The PDK used here is IHP SG13G2 with a modified .lib file: the timing, capacitance and power values were changed, while the .lef, .gds and wire RC files are unchanged. All results below are for the modified .lib, and differ from what the original PDK gives.

<file path="config.mk">
export PLATFORM = ihp-sg13g2
export DESIGN_NAME = lpc_io_target
export DESIGN_NICKNAME = d
export VERILOG_FILES = /design/src/rtl/lpc_io_target.sv
export SDC_FILE = /design/constraint.sdc
export NUM_CORES = 1
export LEC_CHECK = 0
export BUFFER_PORTS_ARGS = -buffer_cell sg13g2_buf_1
export CAP_MARGIN = 20
export CORE_MARGIN = 22
export CORE_UTILIZATION = 45
export DETAILED_ROUTE_END_ITERATION = 10
export GPL_TIMING_DRIVEN = 1
export LIB_FILES = /design/modified/sg13g2_stdcell_typ_1p20V_25C.lib
export PLACE_DENSITY = 0.76
export REMOVE_ABC_BUFFERS = 1
export SLEW_MARGIN = 40
export SYNTH_ARGS = -nofsm -noshare
export SYNTH_HDL_FRONTEND = slang
export SYNTH_SLANG_ARGS = --single-unit
</file>
<file path="constraint.sdc">
create_clock -name clk_i -period 1 [get_ports clk_i]
set_clock_uncertainty 0.2 [all_clocks]
set_input_delay 0.05 -clock clk_i [delete_from_list [all_inputs] [get_ports clk_i]]
set_output_delay 0.05 -clock clk_i [all_outputs]
set_load 0.005 [all_outputs]
</file>
<file path="src/rtl/lpc_io_target.sv">
// lpc_io_target: LPC I/O target. Decodes host I/O read/write cycles inside a
// configurable address window, hands each accepted cycle to a local register
// port via a one-clock strobe and sticky ready handshake, and answers the host
// with long-wait SYNC while the local side is busy or error SYNC on timeout.
module lpc_io_target #(
  parameter logic [15:0] BASE_ADDR = 16'h0080,
  parameter logic [15:0] ADDR_MASK = 16'hFFF0,
  parameter int unsigned MAX_WAIT  = 8
) (
  input  logic        clk_i,
  input  logic        rst_i,
  input  logic        lframe_i,
  input  logic [3:0]  lad_i,
  output logic [3:0]  lad_o,
  output logic        lad_oe_o,
  output logic [15:0] addr_o,
  output logic [7:0]  wdata_o,
  output logic        rd_o,
  output logic        wr_o,
  input  logic [7:0]  rdata_i,
  input  logic        ready_i,
  output logic        err_o,
  output logic [4:0]  state_o
);

  localparam int unsigned   CW         = $clog2(MAX_WAIT + 1);
  localparam logic [CW-1:0] WAIT_LIMIT = CW'(MAX_WAIT);

  localparam logic [3:0] NIB_START  = 4'b0000;
  localparam logic [3:0] CT_IO_RD   = 4'b0000;
  localparam logic [3:0] CT_IO_WR   = 4'b0010;
  localparam logic [3:0] SYNC_READY = 4'b0000;
  localparam logic [3:0] SYNC_LWAIT = 4'b0110;
  localparam logic [3:0] SYNC_ERROR = 4'b1010;
  localparam logic [3:0] NIB_TAR    = 4'b1111;

  typedef enum logic [4:0] {
    ST_IDLE    = 5'd0,
    ST_CYCTYPE = 5'd1,
    ST_ADDR0   = 5'd2,
    ST_ADDR1   = 5'd3,
    ST_ADDR2   = 5'd4,
    ST_ADDR3   = 5'd5,
    ST_WDAT0   = 5'd6,
    ST_WDAT1   = 5'd7,
    ST_TAR1    = 5'd8,
    ST_TAR2    = 5'd9,
    ST_SYNC    = 5'd10,
    ST_RDAT0   = 5'd11,
    ST_RDAT1   = 5'd12,
    ST_PTAR    = 5'd13,
    ST_IGNORE  = 5'd14
  } state_t;

  state_t        state_q, state_d;
  logic [3:0]    lad_d;
  logic          oe_d, rd_d, wr_d, err_d;
  logic [15:0]   addr_d;
  logic [7:0]    wdata_d;
  logic [7:0]    rdata_q, rdata_d;
  logic [CW-1:0] wait_q, wait_d;
  logic          ready_q, ready_d;
  logic          write_q, write_d;
  logic          ready_now;
  logic [15:0]   addr_next;
  logic          addr_hit;

  assign state_o   = state_q;
  assign ready_now = ready_q | ready_i;
  assign addr_next = {addr_o[15:4], lad_i};
  assign addr_hit  = ((addr_next & ADDR_MASK) == (BASE_ADDR & ADDR_MASK));

  // Next-state and next-output decode; every LAD nibble and strobe is decided one clock ahead so outputs leave flops.
  always_comb begin
    state_d = state_q;
    lad_d   = NIB_TAR;
    oe_d    = 1'b0;
    rd_d    = 1'b0;
    wr_d    = 1'b0;
    err_d   = 1'b0;
    addr_d  = addr_o;
    wdata_d = wdata_o;
    rdata_d = rdata_q;
    wait_d  = wait_q;
    ready_d = ready_q;
    write_d = write_q;

    if (!lframe_i) begin
      if (lad_i == NIB_START) begin
        state_d = ST_CYCTYPE;
        wait_d  = '0;
        ready_d = 1'b0;
      end else if (state_q != ST_IDLE) begin
        state_d = ST_IDLE;
      end
    end else begin
      case (state_q)
        ST_IDLE: state_d = ST_IDLE;
        ST_CYCTYPE: begin
          if (lad_i == CT_IO_RD) begin
            write_d = 1'b0;
            state_d = ST_ADDR0;
          end else if (lad_i == CT_IO_WR) begin
            write_d = 1'b1;
            state_d = ST_ADDR0;
          end else begin
            state_d = ST_IGNORE;
          end
        end
        ST_ADDR0: begin
          addr_d[15:12] = lad_i;
          state_d       = ST_ADDR1;
        end
        ST_ADDR1: begin
          addr_d[11:8] = lad_i;
          state_d      = ST_ADDR2;
        end
        ST_ADDR2: begin
          addr_d[7:4] = lad_i;
          state_d     = ST_ADDR3;
        end
        ST_ADDR3: begin
          addr_d = addr_next;
          if (!addr_hit) begin
            state_d = ST_IGNORE;
          end else if (write_q) begin
            state_d = ST_WDAT0;
          end else begin
            state_d = ST_TAR1;
            rd_d    = 1'b1;
          end
        end
        ST_WDAT0: begin
          wdata_d[3:0] = lad_i;
          state_d      = ST_WDAT1;
        end
        ST_WDAT1: begin
          wdata_d[7:4] = lad_i;
          state_d      = ST_TAR1;
          wr_d         = 1'b1;
        end
        ST_TAR1: begin
          if (ready_i && !ready_q) begin
            ready_d = 1'b1;
            rdata_d = rdata_i;
          end
          state_d = ST_TAR2;
        end
        ST_TAR2, ST_SYNC: begin
          if ((state_q == ST_SYNC) && (lad_o != SYNC_LWAIT)) begin
            oe_d = 1'b1;
            if (write_q) begin
              state_d = ST_PTAR;
              lad_d   = NIB_TAR;
            end else begin
              state_d = ST_RDAT0;
              lad_d   = rdata_q[3:0];
            end
          end else begin
            if (ready_i && !ready_q) begin
              ready_d = 1'b1;
              rdata_d = rdata_i;
            end
            state_d = ST_SYNC;
            oe_d    = 1'b1;
            if (ready_now) begin
              lad_d = SYNC_READY;
            end else if (wait_q == WAIT_LIMIT) begin
              lad_d   = SYNC_ERROR;
              err_d   = 1'b1;
              rdata_d = 8'hFF;
            end else begin
              lad_d  = SYNC_LWAIT;
              wait_d = wait_q + 1'b1;
            end
          end
        end
        ST_RDAT0: begin
          state_d = ST_RDAT1;
          oe_d    = 1'b1;
          lad_d   = rdata_q[7:4];
        end
        ST_RDAT1: begin
          state_d = ST_PTAR;
          oe_d    = 1'b1;
          lad_d   = NIB_TAR;
        end
        ST_PTAR:   state_d = ST_IDLE;
        ST_IGNORE: state_d = ST_IGNORE;
        default:   state_d = ST_IDLE;
      endcase
    end
  end

  // State register and registered outputs, cleared asynchronously by reset.
  always_ff @(posedge clk_i or posedge rst_i) begin
    if (rst_i) begin
      state_q  <= ST_IDLE;
      lad_o    <= 4'hF;
      lad_oe_o <= 1'b0;
      rd_o     <= 1'b0;
      wr_o     <= 1'b0;
      err_o    <= 1'b0;
      addr_o   <= '0;
      wdata_o  <= '0;
      rdata_q  <= '0;
      wait_q   <= '0;
      ready_q  <= 1'b0;
      write_q  <= 1'b0;
    end else begin
      state_q  <= state_d;
      lad_o    <= lad_d;
      lad_oe_o <= oe_d;
      rd_o     <= rd_d;
      wr_o     <= wr_d;
      err_o    <= err_d;
      addr_o   <= addr_d;
      wdata_o  <= wdata_d;
      rdata_q  <= rdata_d;
      wait_q   <= wait_d;
      ready_q  <= ready_d;
      write_q  <= write_d;
    end
  end

endmodule

</file>
<file path="ihp-sg13g2_excerpts/config.mk">
# Some lines of ihp-sg13g2/config.mk
# The design's config.mk overrides what is set with ?=.
export DONT_USE_CELLS += \
sg13g2_lgcp_1 \
sg13g2_sighold \
sg13g2_slgcp_1 \
sg13g2_dfrbp_2
export CORE_MARGIN ?= 17.5
export PLACE_DENSITY ?= 0.65
export MIN_ROUTING_LAYER    ?= Metal2
export MAX_ROUTING_LAYER    ?= Metal5
</file>
<file path="ihp-sg13g2_excerpts/tech.lef">
# Some lines of ihp-sg13g2/lef/sg13g2_tech.lef
LAYER Metal2
  TYPE ROUTING ;
  DIRECTION VERTICAL ;
  PITCH 0.48 ;
  WIDTH 0.20 ;
END Metal2
LAYER Metal3
  TYPE ROUTING ;
  DIRECTION HORIZONTAL ;
  PITCH 0.42 ;
  WIDTH 0.20 ;
END Metal3
LAYER Metal4
  TYPE ROUTING ;
  DIRECTION VERTICAL ;
  PITCH 0.48 ;
  WIDTH 0.20 ;
END Metal4
LAYER Metal5
  TYPE ROUTING ;
  DIRECTION HORIZONTAL ;
  PITCH 0.42 ;
  WIDTH 0.20 ;
END Metal5
# Some lines of ihp-sg13g2/lef/sg13g2_stdcell.lef
SITE CoreSite
  CLASS CORE ;
  SIZE 0.48 BY 3.78 ;
END CoreSite
</file>
<file path="ihp-sg13g2_excerpts/setRC.tcl">
# Some lines of ihp-sg13g2/setRC.tcl
# Resistance in kohm and capacitance in pF, per um of wire. Final timing uses extracted values instead.
set_layer_rc -layer Metal2 -resistance 2.53519E-03 -capacitance 1.69121E-04
set_layer_rc -layer Metal3 -resistance 1.54329E-03 -capacitance 1.82832E-04
set_layer_rc -layer Metal4 -resistance 6.31424E-04 -capacitance 1.66454E-04
set_layer_rc -layer Metal5 -resistance 6.84051E-04 -capacitance 8.57431E-05
set_wire_rc -signal -resistance 2.07259E-03 -capacitance 1.73072E-04
set_wire_rc -clock -resistance 2.48603E-03 -capacitance 1.44812E-04
</file>
<file path="ihp-sg13g2_excerpts/modified/cells.lib">
/* Modified .lib (not the original IHP SG13G2 values) */
/* Excerpt of the modified library that the flow read. Cells: for some kinds of gate, the type with
   the most total area after synthesis of the first run. It also covers part of the worst setup path
   after synthesis of the first run. Delay tables are given for some arcs of that path, cut to the
   rows and columns near its slews and loads. Where several tables fit an arc's edges, the slowest
   sets its delay; tables that set no delay on this path are left out. Further tables are examples,
   with their first few index points only. Other cells, attributes and tables are omitted. */
/* /design/modified/sg13g2_stdcell_typ_1p20V_25C.lib (modified) */
library (sg13g2_stdcell_typ_1p20V_25C) {
  delay_model : table_lookup;
  capacitive_load_unit (1,pf);
  leakage_power_unit : "1pW";
  time_unit : "1ns";
  voltage_unit : "1V";
  nom_voltage : 1.2;
  power_lut_template (POWER_7x7ds1) {
    variable_1 : input_transition_time;
    variable_2 : total_output_net_capacitance;
  }
  lu_table_template (TIMING_DELAY_7x7ds1) {
    variable_1 : input_net_transition;
    variable_2 : total_output_net_capacitance;
  }
  power_lut_template (passive_POWER_7x1ds1) {
    variable_1 : input_transition_time;
  }
  cell (sg13g2_a221oi_1) {
    area : 14.5152;
    cell_leakage_power : 67.8781;
    pin (Y) {
      direction : "output";
      function : "!((A1*A2)+(B1*B2)+C1)";
      max_capacitance : 0.3;
      timing () {
        related_pin : "A1";
        timing_sense : negative_unate;
        timing_type : combinational;
        cell_rise (TIMING_DELAY_7x7ds1) {
          index_1 ("0.0186, 0.0966");
          index_2 ("0.001, 0.0234");
          values ( \
            "0.0758209, 0.218219", \
            "0.0959473, 0.239838" \
          );
        }
      }
    }
    pin (A1) {
      direction : "input";
      capacitance : 0.00370819;
    }
    pin (A2) {
      direction : "input";
      capacitance : 0.00375309;
    }
    pin (B1) {
      direction : "input";
      capacitance : 0.00365566;
    }
    pin (B2) {
      direction : "input";
      capacitance : 0.00377574;
    }
    pin (C1) {
      direction : "input";
      capacitance : 0.00356988;
    }
  }
  cell (sg13g2_and2_1) {
    area : 9.072;
    cell_leakage_power : 77.0616;
    pin (X) {
      direction : "output";
      function : "(A*B)";
      max_capacitance : 0.3;
      timing () {
        related_pin : "A";
        timing_sense : positive_unate;
        timing_type : combinational;
        cell_rise (TIMING_DELAY_7x7ds1) {
          index_1 ("0.0186, 0.0966");
          index_2 ("0.001, 0.0234, 0.039");
          values ( \
            "0.0570158, 0.116171, 0.153755", \
            "0.084699, 0.144691, 0.18221" \
          );
        }
      }
    }
    pin (A) {
      direction : "input";
      capacitance : 0.00343246;
    }
    pin (B) {
      direction : "input";
      capacitance : 0.00342376;
    }
  }
  cell (sg13g2_buf_4) {
    area : 14.5152;
    cell_leakage_power : 269.883;
    pin (X) {
      direction : "output";
      function : "A";
      max_capacitance : 1.2;
      timing () {
        related_pin : "A";
        timing_sense : positive_unate;
        timing_type : combinational;
        cell_fall (TIMING_DELAY_7x7ds1) {
          index_1 ("0.0186, 0.0966, 0.174");
          index_2 ("0.001, 0.0936");
          values ( \
            "0.0362179, 0.0734547", \
            "0.0579102, 0.0957319", \
            "0.0722245, 0.111256" \
          );
        }
      }
    }
    pin (A) {
      direction : "input";
      capacitance : 0.00407237;
    }
  }
  cell (sg13g2_dfrbpq_1) {
    area : 48.9888;
    cell_leakage_power : 347.151;
    pin (Q) {
      direction : "output";
      function : "IQ";
      max_capacitance : 0.3;
      timing () {
        related_pin : "CLK";
        timing_sense : non_unate;
        timing_type : rising_edge;
        cell_fall (TIMING_DELAY_7x7ds1) {
          index_1 ("0.0186, 0.0966");
          index_2 ("0.001, 0.0234");
          values ( \
            "0.0740568, 0.100377", \
            "0.0921091, 0.118489" \
          );
        }
      }
    }
    pin (CLK) {
      direction : "input";
      capacitance : 0.00340671;
      internal_power () {
        rise_power (passive_POWER_7x1ds1) {
          index_1 ("0.0186, 0.0966");
          values ( \
            "0.0140294, 0.0135388" \
          );
        }
      }
    }
    pin (D) {
      direction : "input";
      capacitance : 0.00174613;
    }
    pin (RESET_B) {
      direction : "input";
      capacitance : 0.00625659;
    }
    ff (IQ,IQN) {
      clear : "RESET_B'";
      clocked_on : "CLK";
      next_state : "D";
    }
  }
  cell (sg13g2_inv_1) {
    area : 5.4432;
    cell_leakage_power : 34.0217;
    pin (Y) {
      direction : "output";
      function : "!(A)";
      max_capacitance : 0.3;
      timing () {
        related_pin : "A";
        timing_sense : negative_unate;
        timing_type : combinational;
        cell_rise (TIMING_DELAY_7x7ds1) {
          index_1 ("0.0186, 0.0966");
          index_2 ("0.001, 0.0234, 0.039");
          values ( \
            "0.0123388, 0.0509381, 0.0768822", \
            "0.0239, 0.0764274, 0.103405" \
          );
        }
      }
    }
    pin (A) {
      direction : "input";
      capacitance : 0.00306817;
    }
  }
  cell (sg13g2_mux2_1) {
    area : 18.144;
    cell_leakage_power : 201.998;
    pin (X) {
      direction : "output";
      function : "(!S*A0)+(S*A1)";
      max_capacitance : 0.3;
      timing () {
        related_pin : "S";
        timing_sense : negative_unate;
        timing_type : combinational;
        when : "(A0 * !A1)";
        cell_fall (TIMING_DELAY_7x7ds1) {
          index_1 ("0.3294, 0.6408, 1.263");
          index_2 ("0.001, 0.0234");
          values ( \
            "0.163361, 0.211527", \
            "0.195944, 0.244128", \
            "0.241074, 0.289782" \
          );
        }
      }
      internal_power () {
        related_pin : "S";
        rise_power (POWER_7x7ds1) {
          index_1 ("0.0186, 0.0966");
          index_2 ("0.001, 0.0234, 0.039");
          values ( \
            "0.00953061, 0.00993024, 0.00995911", \
            "0.0094347, 0.00981407, 0.00987539" \
          );
        }
      }
    }
    pin (A0) {
      direction : "input";
      capacitance : 0.00375374;
    }
    pin (A1) {
      direction : "input";
      capacitance : 0.00389422;
    }
    pin (S) {
      direction : "input";
      capacitance : 0.00681792;
    }
  }
  cell (sg13g2_nand2_1) {
    area : 7.2576;
    cell_leakage_power : 47.9349;
    pin (Y) {
      direction : "output";
      function : "!(A*B)";
      max_capacitance : 0.3;
      timing () {
        related_pin : "A";
        timing_sense : negative_unate;
        timing_type : combinational;
        cell_rise (TIMING_DELAY_7x7ds1) {
          index_1 ("0.0186, 0.0966");
          index_2 ("0.001, 0.0234");
          values ( \
            "0.0129493, 0.0495104", \
            "0.0249122, 0.0738224" \
          );
        }
      }
    }
    pin (A) {
      direction : "input";
      capacitance : 0.00343426;
    }
    pin (B) {
      direction : "input";
      capacitance : 0.00354396;
    }
  }
  cell (sg13g2_nor2_1) {
    area : 7.2576;
    cell_leakage_power : 40.6325;
    pin (Y) {
      direction : "output";
      function : "!(A+B)";
      max_capacitance : 0.3;
      internal_power () {
        related_pin : "B";
        rise_power (POWER_7x7ds1) {
          index_1 ("0.0186, 0.0966, 0.174");
          index_2 ("0.001, 0.0234, 0.039");
          values ( \
            "0.00410083, 0.00486785, 0.00487245", \
            "0.00394768, 0.00440284, 0.00446804", \
            "0.00423057, 0.00436223, 0.00439718" \
          );
        }
      }
    }
    pin (A) {
      direction : "input";
      capacitance : 0.00459143;
    }
    pin (B) {
      direction : "input";
      capacitance : 0.00440778;
    }
  }
  cell (sg13g2_nor4_1) {
    area : 10.8864;
    pin (Y) {
      direction : "output";
      function : "!(A+B+C+D)";
      max_capacitance : 0.3;
      timing () {
        related_pin : "D";
        timing_sense : negative_unate;
        timing_type : combinational;
        cell_rise (TIMING_DELAY_7x7ds1) {
          index_1 ("0.0186, 0.0966");
          index_2 ("0.0234, 0.039, 0.0648");
          values ( \
            "0.235072, 0.361623, 0.570713", \
            "0.25265, 0.379793, 0.589539" \
          );
        }
      }
    }
    pin (A) {
      direction : "input";
      capacitance : 0.00450999;
    }
    pin (B) {
      direction : "input";
      capacitance : 0.00453453;
    }
    pin (C) {
      direction : "input";
      capacitance : 0.00448822;
    }
    pin (D) {
      direction : "input";
      capacitance : 0.00427721;
    }
  }
  cell (sg13g2_o21ai_1) {
    area : 9.072;
    cell_leakage_power : 67.1192;
    pin (Y) {
      direction : "output";
      function : "!((A1+A2)*B1)";
      max_capacitance : 0.3;
      timing () {
        related_pin : "A1";
        timing_sense : negative_unate;
        timing_type : combinational;
        cell_rise (TIMING_DELAY_7x7ds1) {
          index_1 ("0.0186, 0.0966, 0.174");
          index_2 ("0.001, 0.0234, 0.039");
          values ( \
            "0.0360944, 0.120759, 0.178731", \
            "0.0514881, 0.138257, 0.196383", \
            "0.0614974, 0.153233, 0.211571" \
          );
        }
      }
    }
    pin (A1) {
      direction : "input";
      capacitance : 0.00401214;
    }
    pin (A2) {
      direction : "input";
      capacitance : 0.00397531;
    }
    pin (B1) {
      direction : "input";
      capacitance : 0.00381946;
    }
  }
  cell (sg13g2_or2_1) {
    area : 9.072;
    cell_leakage_power : 87.3202;
    pin (X) {
      direction : "output";
      function : "(A+B)";
      max_capacitance : 0.3;
      timing () {
        related_pin : "B";
        timing_sense : positive_unate;
        timing_type : combinational;
        cell_fall (TIMING_DELAY_7x7ds1) {
          index_1 ("0.0186, 0.0966");
          index_2 ("0.001, 0.0234, 0.039");
          values ( \
            "0.0782748, 0.137223, 0.169852", \
            "0.107359, 0.167095, 0.20002" \
          );
        }
      }
    }
    pin (A) {
      direction : "input";
      capacitance : 0.00362906;
    }
    pin (B) {
      direction : "input";
      capacitance : 0.00337677;
    }
  }
  cell (sg13g2_tielo) {
    area : 7.2576;
    cell_leakage_power : 43.386;
    pin (L_LO) {
      direction : "output";
      function : "0";
    }
  }
  cell (sg13g2_xnor2_1) {
    area : 14.5152;
    cell_leakage_power : 134.389;
    pin (Y) {
      direction : "output";
      function : "!(A^B)";
      max_capacitance : 0.3;
      timing () {
        related_pin : "A";
        timing_sense : non_unate;
        timing_type : combinational;
        cell_rise (TIMING_DELAY_7x7ds1) {
          index_1 ("0.0186, 0.0966, 0.174");
          index_2 ("0.001, 0.0234");
          values ( \
            "0.0429729, 0.147268", \
            "0.0647309, 0.172681", \
            "0.0782473, 0.19463" \
          );
        }
      }
    }
    pin (A) {
      direction : "input";
      capacitance : 0.00556557;
    }
    pin (B) {
      direction : "input";
      capacitance : 0.00503743;
    }
  }
}
</file>
(results with the modified .lib)
== After elaboration in Yosys (flattened, before gate mapping) ==
Cells that the tools add are included.

* Register bits after elaboration: 51
* Input port bits: 16
* Output and inout port bits: 37
* Logic and storage cells: 110

* Add/subtract/negate cells: 1
* Equality and inequality tests: 24
* Muxes and demuxes: 47
* Bitwise gates (word level): 1
* Reduce and logical (&&, ||, !) cells: 21

{| class="wikitable"
|+ Operators by type and width
! cell !! number
|-
| $pmux W5 S12 || 1
|-
| $mux W4 || 13
|-
| $mux W8 || 4
|-
| $eq A5 B4 Y1 const B || 6
|-
| $mux W5 || 6
|-
| $eq A5 B3 Y1 const B || 4
|-
| $mux W1 || 19
|-
| $pmux W8 S2 || 1
|-
| $eq A12 B4 Y1 const B || 1
|-
| $reduce_and A2 Y1 || 6
|-
| $eq A5 B2 Y1 const B || 2
|-
| $reduce_and A3 Y1 || 3
|-
| $ne A2 B2 Y1 const B || 4
|-
| $pmux W4 S2 || 1
|-
| $reduce_bool A2 Y1 || 3
|-
| $eq A5 B1 Y1 const B || 1
|-
| $reduce_and A5 Y1 || 1
|-
| $reduce_bool A5 Y1 || 1
|-
| $add A4 B1 Y4 const B || 1
|-
| $eq A4 B2 Y1 const B || 1
|-
| $eq A4 B4 Y1 const B || 1
|-
| $logic_not A4 Y1 || 1
|-
| $ne A4 B3 Y1 const B || 1
|-
| $reduce_or A4 Y1 || 1
|-
| other kinds (10) || 11
|}

== Logic depth before layout (Yosys ltp) ==
Gate-level depths: netlist of the first run.

* Word-level depth: 7
* Mapped depth: 7
* Mapped depth without buffers: 5

== Least setup slack after synthesis of the first run ==
No wires, ideal clock.

* Kind: reg-to-reg
* Start: register state_q[0] (netlist: state_o[0])
* End: register addr_o[5]
* Arrival: 0.705 ns
* Required time: 0.743 ns
* Slack: 0.037 ns
* Stages on the path, launching flop included: 5
* Buffers on the path: 1
* Period minus slack after synthesis: 0.963 ns
* Path through: dfrbpq_1 buf_4 or2_1 nor4_1 mux2_1

* Word-level cells in the longest chain between the ends: 2

{| class="wikitable"
|+ RTL lines
! what !! line !! text
|-
| from (decl) || 55 || <nowiki>state_t state_q, state_d;</nowiki>
|-
| from (signal assigned) || 211 || <nowiki>state_q <= state_d;</nowiki>
|-
| $eq A5 B3 Y1 || 97 || <nowiki>case (state_q)</nowiki>
|-
| $reduce_and A2 Y1 (no line) || -- ||
|-
| to (signal assigned) || 217 || <nowiki>addr_o <= addr_d;</nowiki>
|-
| to (decl) || 16 || <nowiki>output logic [15:0] addr_o,</nowiki>
|}

Every way passes these cells.
A chain may end at the register's enable or synchronous reset.

== Final worst setup path of the first run ==
* Start: register state_q[1] (netlist: state_o[1])
* End: register ready_q

* Word-level cells in the longest chain between the ends: 4
* Elaborated cells on any way between the ends: 10

{| class="wikitable"
|+ RTL lines
! what !! line !! text
|-
| $eq A5 B4 Y1 (on tied branches) || 97, 150 ||
|-
| $reduce_or A2 Y1 / $logic_and A1 B1 Y1 (equally long branches) || 97, 150 ||
|-
| $ne A3 B1 Y1 (no line), or another cell as far along || -- ||
|-
| $reduce_and A3 Y1 (no line) / $mux W1 (equally long branches) || -- ||
|-
| to (signal assigned) || 221 || <nowiki>ready_q <= ready_d;</nowiki>
|-
| to (decl) || 62 || <nowiki>logic ready_q, ready_d;</nowiki>
|}

Parallel ways exist; a longest one is shown, timed or not.

== Use of the excerpt's cells after synthesis of the first run ==
{| class="wikitable"
|+ Cells by type
! library cell !! number !! area of all instances (µm²)
|-
| dfrbpq_1 || 50 || 2449.4
|-
| mux2_1 || 37 || 671.3
|-
| nor2_1 || 19 || 137.9
|-
| or2_1 || 13 || 117.9
|-
| a221oi_1 || 6 || 87.1
|-
| nand2_1 || 10 || 72.6
|-
| inv_1 || 10 || 54.4
|-
| o21ai_1 || 5 || 45.4
|-
| buf_4 || 3 || 43.5
|-
| nor4_1 || 4 || 43.5
|-
| and2_1 || 4 || 36.3
|-
| xnor2_1 || 1 || 14.5
|-
| tielo || 1 || 7.3
|-
| types not in the excerpt (20) || 50 || 526.1
|-
| total || 213 || 4307.3
|}

== Slew, load and delay along the worst setup path after synthesis of the first run ==
No wires, ideal clock.

* Kind: reg-to-reg
* Launch clock arrival: 0.0000 ns

{| class="wikitable"
|+ Arcs
! library cell !! arc !! edge in and out !! slew at the input (ns) !! load capacitance (pF) !! cell delay (ns)
|-
| dfrbpq_1 || CLK to Q || rise to fall || 0.0000 || 0.0206 || 0.0928
|-
| buf_4 || A to X || fall to fall || 0.0339 || 0.0385 || 0.0556
|-
| or2_1 || B to X || fall to fall || 0.0255 || 0.0134 || 0.1136
|-
| nor4_1 || D to Y || fall to rise || 0.0528 || 0.0275 || 0.2763
|-
| mux2_1 || S to X || rise to fall || 0.3507 || 0.0018 || 0.1672
|}

* Arrival: 0.7054 ns
* Required time: 0.7428 ns
* Slack: 0.0374 ns

(results with the modified .lib)
==> results.ini, run 1 <==
[power]
p_leak_nw=191
vdd_ir_drop_max_mv=14.1
p_per_area_mw_per_mm2=1610
power_mw=9.25

[cells_and_area]
seq_area_mm2=0.00245
diodes=0
utilization_pct=62.3
area_growth_syn_to_layout_pct=33.3
final_cell_count_no_fill=349
drive_above_1_share_pct=5.44
final_design_area_no_fill_mm2=0.00574
layout.nets=361
n_fill_cell=443
multiInputGateArea_mm2=0.00173

[critical_path]
regToRegSetupSlack_ns=0.03
timing.rr.start=state_o[1]
regToRegEndpoint=ready_q
cp.required_ns=0.87
crit_type=register to register
cp_max_fo=7
crit_path_start_kind=register
r2r_cells=6
critPathArrivalTime_ns=0.84
end_kind=register

[timing]
hold_viol=1
whs_ns=-0.000657
slew_headroom_pct=93.8
maxSlewViolCount=0
setup_viol=0
max_freq_mhz=1030
min_period_over_period_pct=97.0
drv_fanout=0
timing.final.crit_period_ns=0.970
worst_slew_pin_slew_ns=0.156
rsz0062_at_grt=true

[global_route]
gr-usage-metal2_pct=17.6
grtUsageTotal_pct=6.48
antenna_found_initial=0
grt_use_metal3_pct=9.38
grt_util_metal4_pct=0
grt_pass1_vias=2145
grt_max_degree=9
grt_pass1_wl_mm=14.4
grt_overflow_total=0
top_usage_layer=Metal2

[die]
initial_core_util_pct=46.8
rows=25
die_h_um=142
die_x_um=142
coreArea_mm2=0.00921
io_pins=53
die-area_mm2=0.0201
tap_cells=0

[route]
routedWlPerCell_um=26.3
drcViolationCount=0
dr.pass1.iters=4
wl_mm=9.20
drtIter0Drc=100
routed_via_density=5.77
vias=2014
postRouteAntennaNets=0

[logic_synthesis]
synth.area.top_cells=dfrbpq_1, mux2_1, nor2_1
synth_compound_area_share_pct=6.02
synth_commonest_cells=dfrbpq_1, mux2_1, nor2_1, or2_1
synth_seq_area_share_pct=56.9
synth_cell_types=33
synth_warnings=1
synth_ff_type=dfrbpq_1
ys_ff_latch=50
syn_inst=213
yosys.area_share.simple_pct=17.5
yosysTopAreaCell=dfrbpq_1
avgSynthCellArea_um2=20.2
netlist_area_mm2=0.00431
yosysTopAreaCellShare_pct=56.9
yosys.area_share.xor_xnor_pct=0.674
synth.most_common_cell=dfrbpq_1
synthMuxAreaShare_pct=15.6
synth_comb_area_leader=simple AND/OR/NAND/NOR gates

[flow_run]
drv_cap=0

[hold_path]
holdCritPathClass=register to register
hold_depth=2
min-delay-start=rdata_q[6]
min_to=lad_o[2]

[clock_network]
cts_setup_buffers=0
cts_tree=built
cts_sinks=50
clk_latency_ns=0.13
cts_buffers=9
clk_pin_slew_ns=0.03
h-tree-depth=3
max-clock-path-buffers=2
root_buffer=buf_4

[placement]
place_inst=290
numPortBuffers=51
place_congestion=0.499
placed_area_mm2=0.00485
hpwlAfterDp_mm=6.45

[outcome]
violations=hold timing
outcome=finished, violations left

==> metrics by stage <==
stage	setup TNS [ns]	hold WS, ns	worst slack (ns)
after floorplan	-0.553	-0.0942	-0.0691
after global placement	0	-0.0489	0.0602
after detailed placement	0	-0.0493	0.0422
after CTS	0	0.00263	0.0305
after global routing	-0.0304	0.0181	-0.0197
final	0	-0.000657	0.0297
==> cells by family after synthesis <==
kind of cell           count (synthesis)
XOR/XNOR                               2
AO/OA/AOI/OAI                         23
flip-flops                            50
AND/OR/NAND/NOR                       82
multiplexers                          37
other                                  1
buffers and inverters                 18
==> placed cells by master (no fill, tap or decap), types with 2 or more instances in the layout <==
cell type and count:
a21o_1 3, a21oi_1 7, a221oi_1 6, and2_1 3
and2_2 2, buf_1 82, buf_2 3, buf_4 9
dfrbpq_1 50, dlygate4sd3_1 44, inv_1 16, mux2_1 37
nand2_1 10, nand2b_1 5, nand3_1 5, nand3b_1 2
nand4_1 2, nor2_1 19, nor2b_1 3, nor3_1 6
nor4_1 3, nor4_2 2, o21ai_1 5, or2_1 13
or4_1 3
==> report_power, final <==
part | internal [mW] | total, mW | switching [mW]
Sequential | 4.62 | 4.95 | 0.337
Clock | 0.657 | 1.16 | 0.499
Combinational | 2.12 | 3.14 | 1.02
==> cell type report <==
type | instances | share of cell area [%]
Clock buffer | 9 | 2.28
Clock inverter | 6 | 0.569
Inverter | 10 | 0.948
Multi-Input combinational cell | 144 | 30.1
Sequential cell | 50 | 42.7
Tie cell | 1 | 0.126
Timing Repair Buffer | 129 | 23.4
==> registers in the layout, indices dropped and copies added, names as in the netlist, 4 cells and up <==
signal and flops:
addr_o 16, lad_o 4, rdata_q 8, state_o 4, wait_q 4, wdata_o 8
==> worst max path at each step <==
stage	start	cells after the start	to	slack, ns
finish	state_o[1]	6	ready_q	0.03
CTS	state_o[1]	6	ready_q	0.03
detailed placement	lad_o[0]	6	rdata_q[2]	0.04
global route	state_o[1]	6	ready_q	-0.02
floorplan	state_o[0]	5	rdata_q[1]	-0.07
global placement	addr_o[8]	5	state_o[1]	0.06
==> metal layers <==
metal   vias up  wire [µm]
Metal1     1055          -
Metal2      920       5230
Metal3       39       3810
Metal4        0        158
Metal5        -          0
==> critical path: stages, from the launching register on <==
cell and delay, ns:
dfrbpq_1 0.12, and2_1 0.09, buf_1 0.07, nor3_1 0.11, a21oi_1 0.06, dlygate4sd3_1 0.22, nor2_1 0.04
==> timing repair <==
item	4_1_cts	5_1_grt
endpoints found under the hold margin	56	0
resized for setup	0	2
endpoints found under the setup margin	0	11
hold buffers	44	0
Power figures use the tool's default switching activity.
==> inputs of run 2 (changes only) <==
Settings changed: MAX_ROUTING_LAYER set to Metal4, PLACE_DENSITY 0.76 to 0.71.
(results with the modified .lib)
==> results.ini, run 2 (same netlist as run 1, synthesis figures left out) <==
[outcome]
outcome=completed  ; was finished, violations left

[route]
postRouteAntennaNets=0  ; unchanged
routed_via_density=5.71  ; was 5.77
vias=2009  ; was 2014
dr.pass1.iters=4  ; unchanged
wl_mm=9.23  ; was 9.20 mm
drcViolationCount=0  ; unchanged
routedWlPerCell_um=26.2  ; was 26.3 µm
drtIter0Drc=106  ; was 100

[global_route]
grtUsageTotal_pct=9.12  ; was 6.48%
antenna_found_initial=0  ; unchanged
grt_overflow_total=0  ; unchanged
grt_pass1_vias=2172  ; was 2145
grt_max_degree=9  ; unchanged
grt_pass1_wl_mm=14.4  ; about the same

[power]
p_per_area_mw_per_mm2=1600  ; was 1610 mW/mm²
power_frac_seq_pct=53.5  ; was 53.6%
switching_power_mw=1.84  ; was 1.86 mW
internal_power_mw=7.41  ; was 7.39 mW
p_clk_share_pct=12.5  ; about the same
combPwrFrac_pct=33.9  ; about the same
power_mw=9.25  ; about the same
p_leak_nw=189  ; was 191 nW
vdd_ir_drop_max_mv=20.1  ; was 14.1 mV
netSwitchingFraction_pct=19.9  ; was 20.1%

[cells_and_area]
n_fill_cell=449  ; was 443
drive_above_1_share_pct=6.53  ; was 5.44%
largest-register=addr_o  ; unchanged
final_common_cell=buf_1  ; unchanged
largest_reg_flops=16  ; unchanged
final_design_area_no_fill_mm2=0.00578  ; was 0.00574 mm²
top_regs=addr_o (16), rdata_q (8), wdata_o (8)  ; unchanged
area_growth_syn_to_layout_pct=34.2  ; was 33.3%
utilization_pct=62.8  ; was 62.3%
layout.nets=364  ; was 361
final_cell_count_no_fill=352  ; was 349
diodes=0  ; unchanged
mostFrequentLayoutCells=buf_1, dfrbpq_1, dlygate4sd3_1, mux2_1, nor2_1  ; unchanged

[timing]
timing.final.crit_period_ns=0.953  ; was 0.970 ns
whs_ns=0.00801  ; was -0.000657 ns
min_period_over_period_pct=95.3  ; was 97.0%
rsz0062_at_grt=false  ; was true
setup_viol=0  ; unchanged
worst_slew_pin_slew_ns=0.159  ; was 0.156 ns
slew_headroom_pct=93.7  ; was 93.8%
maxSlewViolCount=0  ; unchanged
drv_fanout=0  ; unchanged
hold_viol=0  ; was 1
max_freq_mhz=1050  ; was 1030 MHz

[hold_path]
min_to=wait_q[3]  ; was lad_o[2]
holdCritPathClass=register to register  ; unchanged
hold_depth=2  ; unchanged
min-delay-start=wait_q[3]  ; was rdata_q[6]

[critical_path]
cpMaxStageDelayCell=or4_1  ; was dlygate4sd3_1
path_buf_inv=1  ; was 2
crit_family=simple AND/OR/NAND/NOR gates  ; was buffers and inverters
critPathMaxStageDelay_ns=0.19  ; was 0.22 ns
critPathArrivalTime_ns=0.82  ; was 0.84 ns
cp_max_fo=8  ; was 7
cp.required_ns=0.87  ; about the same
crit_path_start_kind=register  ; unchanged
crit_chain=and2_2 -> a21oi_2 -> or4_1 -> buf_4 -> mux2_1 -> or2_1  ; was and2_1 -> buf_1 -> nor3_1 -> a21oi_1 -> dlygate4sd3_1 -> nor2_1
startpoint=lad_o[0]  ; was state_o[1]
r2r_cells=6  ; unchanged
end_kind=register  ; unchanged
crit_type=register to register  ; unchanged
regToRegEndpoint=rdata_q[5]  ; was ready_q
regToRegSetupSlack_ns=0.05  ; was 0.03 ns
timing.rr.start=lad_o[0]  ; was state_o[1]

[clock_network]
clk_latency_ns=0.13  ; about the same
cts_buffers=9  ; unchanged
h-tree-depth=3  ; unchanged
cts_sinks=50  ; unchanged
root_buffer=buf_4  ; unchanged
cts_tree=built  ; unchanged
cts_setup_buffers=0  ; unchanged
max-clock-path-buffers=2  ; unchanged
clk_pin_slew_ns=0.03  ; about the same

[placement]
hpwlAfterDp_mm=6.50  ; was 6.45 mm
place_inst=293  ; was 290
place_congestion=0.595  ; was 0.499
placed_area_mm2=0.00487  ; was 0.00485 mm²
numPortBuffers=51  ; unchanged

[die]
initial_core_util_pct=46.8  ; unchanged
die_h_um=142  ; unchanged
io_pins=53  ; unchanged
coreArea_mm2=0.00921  ; unchanged
die_x_um=142  ; unchanged
rows=25  ; unchanged
tap_cells=0  ; unchanged
die-area_mm2=0.0201  ; unchanged

[flow_run]
drv_cap=0  ; unchanged

## run 2: cell count changes in the layout (fill, tap and decap cells not counted)
| cell | delta |
|---|---|
| buf_1 | +1 |
| buf_2 | +1 |
| buf_4 | +1 |
| nand2_1 | -1 |
| nand2_2 | +1 |
| nor3_1 | -1 |
| nor3_2 | +1 |
## run 2: worst max-delay path by stage
| stage | end | slack, ns | cells past startpoint |
|---|---|---|---|
| finish | rdata_q[5] | 0.05 | 6 |
| global route | rdata_q[4] | 0.01 | 6 |
| CTS | rdata_q[5] | 0.03 | 6 |
| detailed placement | rdata_q[0] | 0.04 | 6 |
| global placement | rdata_q[1] | 0.06 | 6 |
| floorplan | rdata_q[1] | -0.07 | 5 |
## run 2: routing by layer
layer | GRT usage, % | vias up | wire [µm]
Metal3 | 9.67 | 30 | 3830
Metal2 | 17.4 | 921 | 5250
Metal5 | - | - | 0
Metal1 | - | 1058 | -
Metal4 | 0.0706 | 0 | 147
## run 2: timing repair
item                                    4_1_cts  5_1_grt
endpoints found under the hold margin        50        0
hold buffers                                 44        0
gates resized for setup                       0        5
endpoints found under the setup margin        0       10
## run 2: tightest hold or removal path, cell delays in order (launching register included)
cell,delay (ns)
dfrbpq_1,0.08
inv_1,0.03
mux2_1,0.08
## run 2: power groups by stage
| stage | sequential (mW) | clock [mW] | combinational, mW |
|---|---|---|---|
| CTS | 4.93 | 1.18 | 3.10 |
| detailed placement | 5.00 | 0 | 2.03 |
| floorplan | 4.99 | 0 | 1.18 |
| global route | 5.00 | 1.24 | 3.33 |
| finish | 4.95 | 1.16 | 3.14 |
| global placement | 4.99 | 0 | 2.01 |
## run 2: final cells by class
cell class / count / area [µm²] / share of cell area (%)
flip-flops and latches: 50 / 2450 / 42.4
inverters: 10 / 54.4 / 0.941
repair buffers: 132 / 1370 / 23.7
tie cells: 1 / 7.26 / 0.126
clock inverters: 6 / 32.7 / 0.565
clock buffers: 9 / 131 / 2.26
multi-input cells: 144 / 1740 / 30.0
## run 2: stage by stage
step	setup TNS [ns]	setup WS (ns)
floorplan	-0.553	-0.0691
global placement	0	0.0587
detailed placement	0	0.0367
CTS	0	0.0309
global route	0	0.0118
finish	0	0.0469
==> inputs of run 3 (changes only) <==
Settings changed: PLACE_DENSITY 0.71 to 0.76, RECOVER_POWER set to 100.
Clock period 1 ns to 1.2 ns, I/O delays scaled along.
(results with the modified .lib)
==> results.ini, run 3 (same netlist as run 1, synthesis figures left out) <==
[route]
drtIter0Drc=100  ; was 106
postRouteAntennaNets=0  ; unchanged
routed_via_density=5.95  ; was 5.71
drcViolationCount=0  ; unchanged
wl_mm=8.84  ; was 9.23 mm
vias=1974  ; was 2009
dr.pass1.iters=4  ; unchanged
routedWlPerCell_um=26.6  ; was 26.2 µm

[power]
combPwrFrac_pct=33.0  ; was 33.9%
internal_power_mw=6.09  ; was 7.41 mW
p_per_area_mw_per_mm2=1360  ; was 1600 mW/mm²
power_frac_seq_pct=54.5  ; was 53.5%
p_leak_nw=195  ; was 189 nW
p_clk_share_pct=12.5  ; about the same
netSwitchingFraction_pct=19.7  ; was 19.9%
switching_power_mw=1.49  ; was 1.84 mW
power_mw=7.59  ; was 9.25 mW
vdd_ir_drop_max_mv=12.0  ; was 20.1 mV

[die]
tap_cells=0  ; unchanged
die-area_mm2=0.0201  ; unchanged
coreArea_mm2=0.00921  ; unchanged
initial_core_util_pct=46.8  ; unchanged
rows=25  ; unchanged
die_h_um=142  ; unchanged
die_x_um=142  ; unchanged
io_pins=53  ; unchanged

[placement]
numPortBuffers=51  ; unchanged
hpwlAfterDp_mm=6.27  ; was 6.50 mm
placed_area_mm2=0.00472  ; was 0.00487 mm²
place_congestion=0.619  ; was 0.595

[cells_and_area]
largest-register=addr_o  ; unchanged
n_fill_cell=466  ; was 449
utilization_pct=60.8  ; was 62.8%
area_growth_syn_to_layout_pct=29.9  ; was 34.2%
top_regs=addr_o (16), rdata_q (8), wdata_o (8)  ; unchanged
diodes=0  ; unchanged
layout.nets=344  ; was 364
drive_above_1_share_pct=3.92  ; was 6.53%
seq_area_mm2=0.00245  ; unchanged
multiInputGateArea_mm2=0.00171  ; was 0.00174 mm²
largest_reg_flops=16  ; unchanged
mostFrequentLayoutCells=buf_1, dfrbpq_1, dlygate4sd3_1, mux2_1, nor2_1  ; unchanged
final_design_area_no_fill_mm2=0.00560  ; was 0.00578 mm²
final_common_cell=buf_1  ; unchanged

[critical_path]
crit_type=input port to register  ; was register to register
timing.rr.start=state_o[3]  ; was lad_o[0]
regToRegSetupSlack_ns=0.08  ; was 0.05 ns
endpoint=addr_o[9]  ; was rdata_q[5]
startpoint=lframe_i  ; was lad_o[0]
end_kind=register  ; unchanged
cp.required_ns=1.08  ; was 0.87 ns
crit_path_start_kind=input port  ; was register
cp_max_fo=6  ; was 8
critPathArrivalTime_ns=1.01  ; was 0.82 ns
regToRegEndpoint=rdata_q[4]  ; was rdata_q[5]
r2r_cells=6  ; unchanged

[flow_run]
drv_cap=0  ; unchanged

[global_route]
grt_use_metal3_pct=8.99  ; was 9.67%
top_usage_layer=Metal2  ; unchanged
gr-usage-metal2_pct=17.7  ; was 17.4%
grt_max_degree=9  ; unchanged
grt_pass1_wl_mm=14.1  ; was 14.4 mm
grt_util_metal4_pct=0  ; was 0.0706%
grt_pass1_vias=2115  ; was 2172
grt_overflow_total=0  ; unchanged
grtUsageTotal_pct=8.89  ; was 9.12%
antenna_found_initial=0  ; unchanged

[timing]
worst_slew_pin_slew_ns=0.239  ; was 0.159 ns
whs_ns=0.00401  ; was 0.00801 ns
setup_viol=0  ; unchanged
hold_viol=0  ; unchanged
rsz0062_at_grt=false  ; unchanged
timing.final.crit_period_ns=1.13
max_freq_mhz=884
slew_headroom_pct=90.5  ; was 93.7%
drv_fanout=0  ; unchanged
min_period_over_period_pct=94.3
maxSlewViolCount=0  ; unchanged
setup_tns_ns=0  ; unchanged

[clock_network]
cts_sinks=50  ; unchanged
cts_tree=built  ; unchanged
h-tree-depth=3  ; unchanged
cts_buffers=9  ; unchanged
clk_pin_slew_ns=0.03  ; about the same
root_buffer=buf_4  ; unchanged
clk_latency_ns=0.13  ; about the same
max-clock-path-buffers=2  ; unchanged

[hold_path]
holdCritPathClass=register to register  ; unchanged

[outcome]
outcome=completed  ; unchanged

run 3: cell count changes in the layout (fill, tap and decap cells not counted), moves of 2 or more:
cell / before / now
buf_1: 83 / 68
buf_2: 4 / 0
and2_2: 2 / 0
and2_1: 3 / 5
run 3: power by group through the flow:
stage | sequential (mW) | combinational, mW | clock [mW]
after floorplan | 4.16 | 0.984 | 0
after global placement | 4.16 | 1.57 | 0
after detailed placement | 4.18 | 1.60 | 0
after CTS | 4.12 | 2.49 | 0.960
after global routing | 4.18 | 2.66 | 1.02
final | 4.13 | 2.51 | 0.949
run 3: how the worst min path moves through the flow:
stage | from | slack, ns | cells after the start | to
floorplan | lframe_i | -0.08 | 2 | state_o[0]
global placement | rdata_q[4] | -0.05 | 1 | lad_o[0]
detailed placement | rdata_q[4] | -0.05 | 1 | lad_o[0]
CTS | rdata_q[6] | 0.003 | 2 | lad_o[2]
global route | wait_q[3] | 0.01 | 2 | wait_q[3]
finish | rdata_q[6] | 0.004 | 2 | lad_o[2]
run 3: area by class of cell:
cell class | instances | share of cell area [%]
Clock inverter | 6 | 0.583
Inverter | 10 | 0.972
Tie cell | 1 | 0.130
Clock buffer | 9 | 2.33
Sequential cell | 50 | 43.8
Timing Repair Buffer | 112 | 21.7
Multi-Input combinational cell | 144 | 30.6
run 3: per-layer routing:
metal,share of wire [%],wire length [µm]
Metal5,0,0
Metal4,2.2,195
Metal3,41,3600
Metal2,57,5050
run 3: per-stage QoR:
stage | setup WS [ns] | std cells
after floorplan | 0.131 | 205
after CTS | 0.0156 | 332
after global routing | 0.0326 | 332
after detailed placement | 0.145 | 273
after global placement | 0.162 | 273
final | 0.0682 | 332
run 3: critical path, cell delays in order:
cell and delay [ns]:
dlygate4sd3_1 0.21, buf_1 0.06, buf_1 0.09, nand3_1 0.11, nor2_2 0.12, mux2_1 0.14
dlygate4sd3_1 0.22
run 3: what timing repair did:
item,CTS,global route
setup buffers,0,0
hold endpoints to repair,49,0
hold buffers,44,0
setup endpoints to repair,0,2
resized for setup,0,1
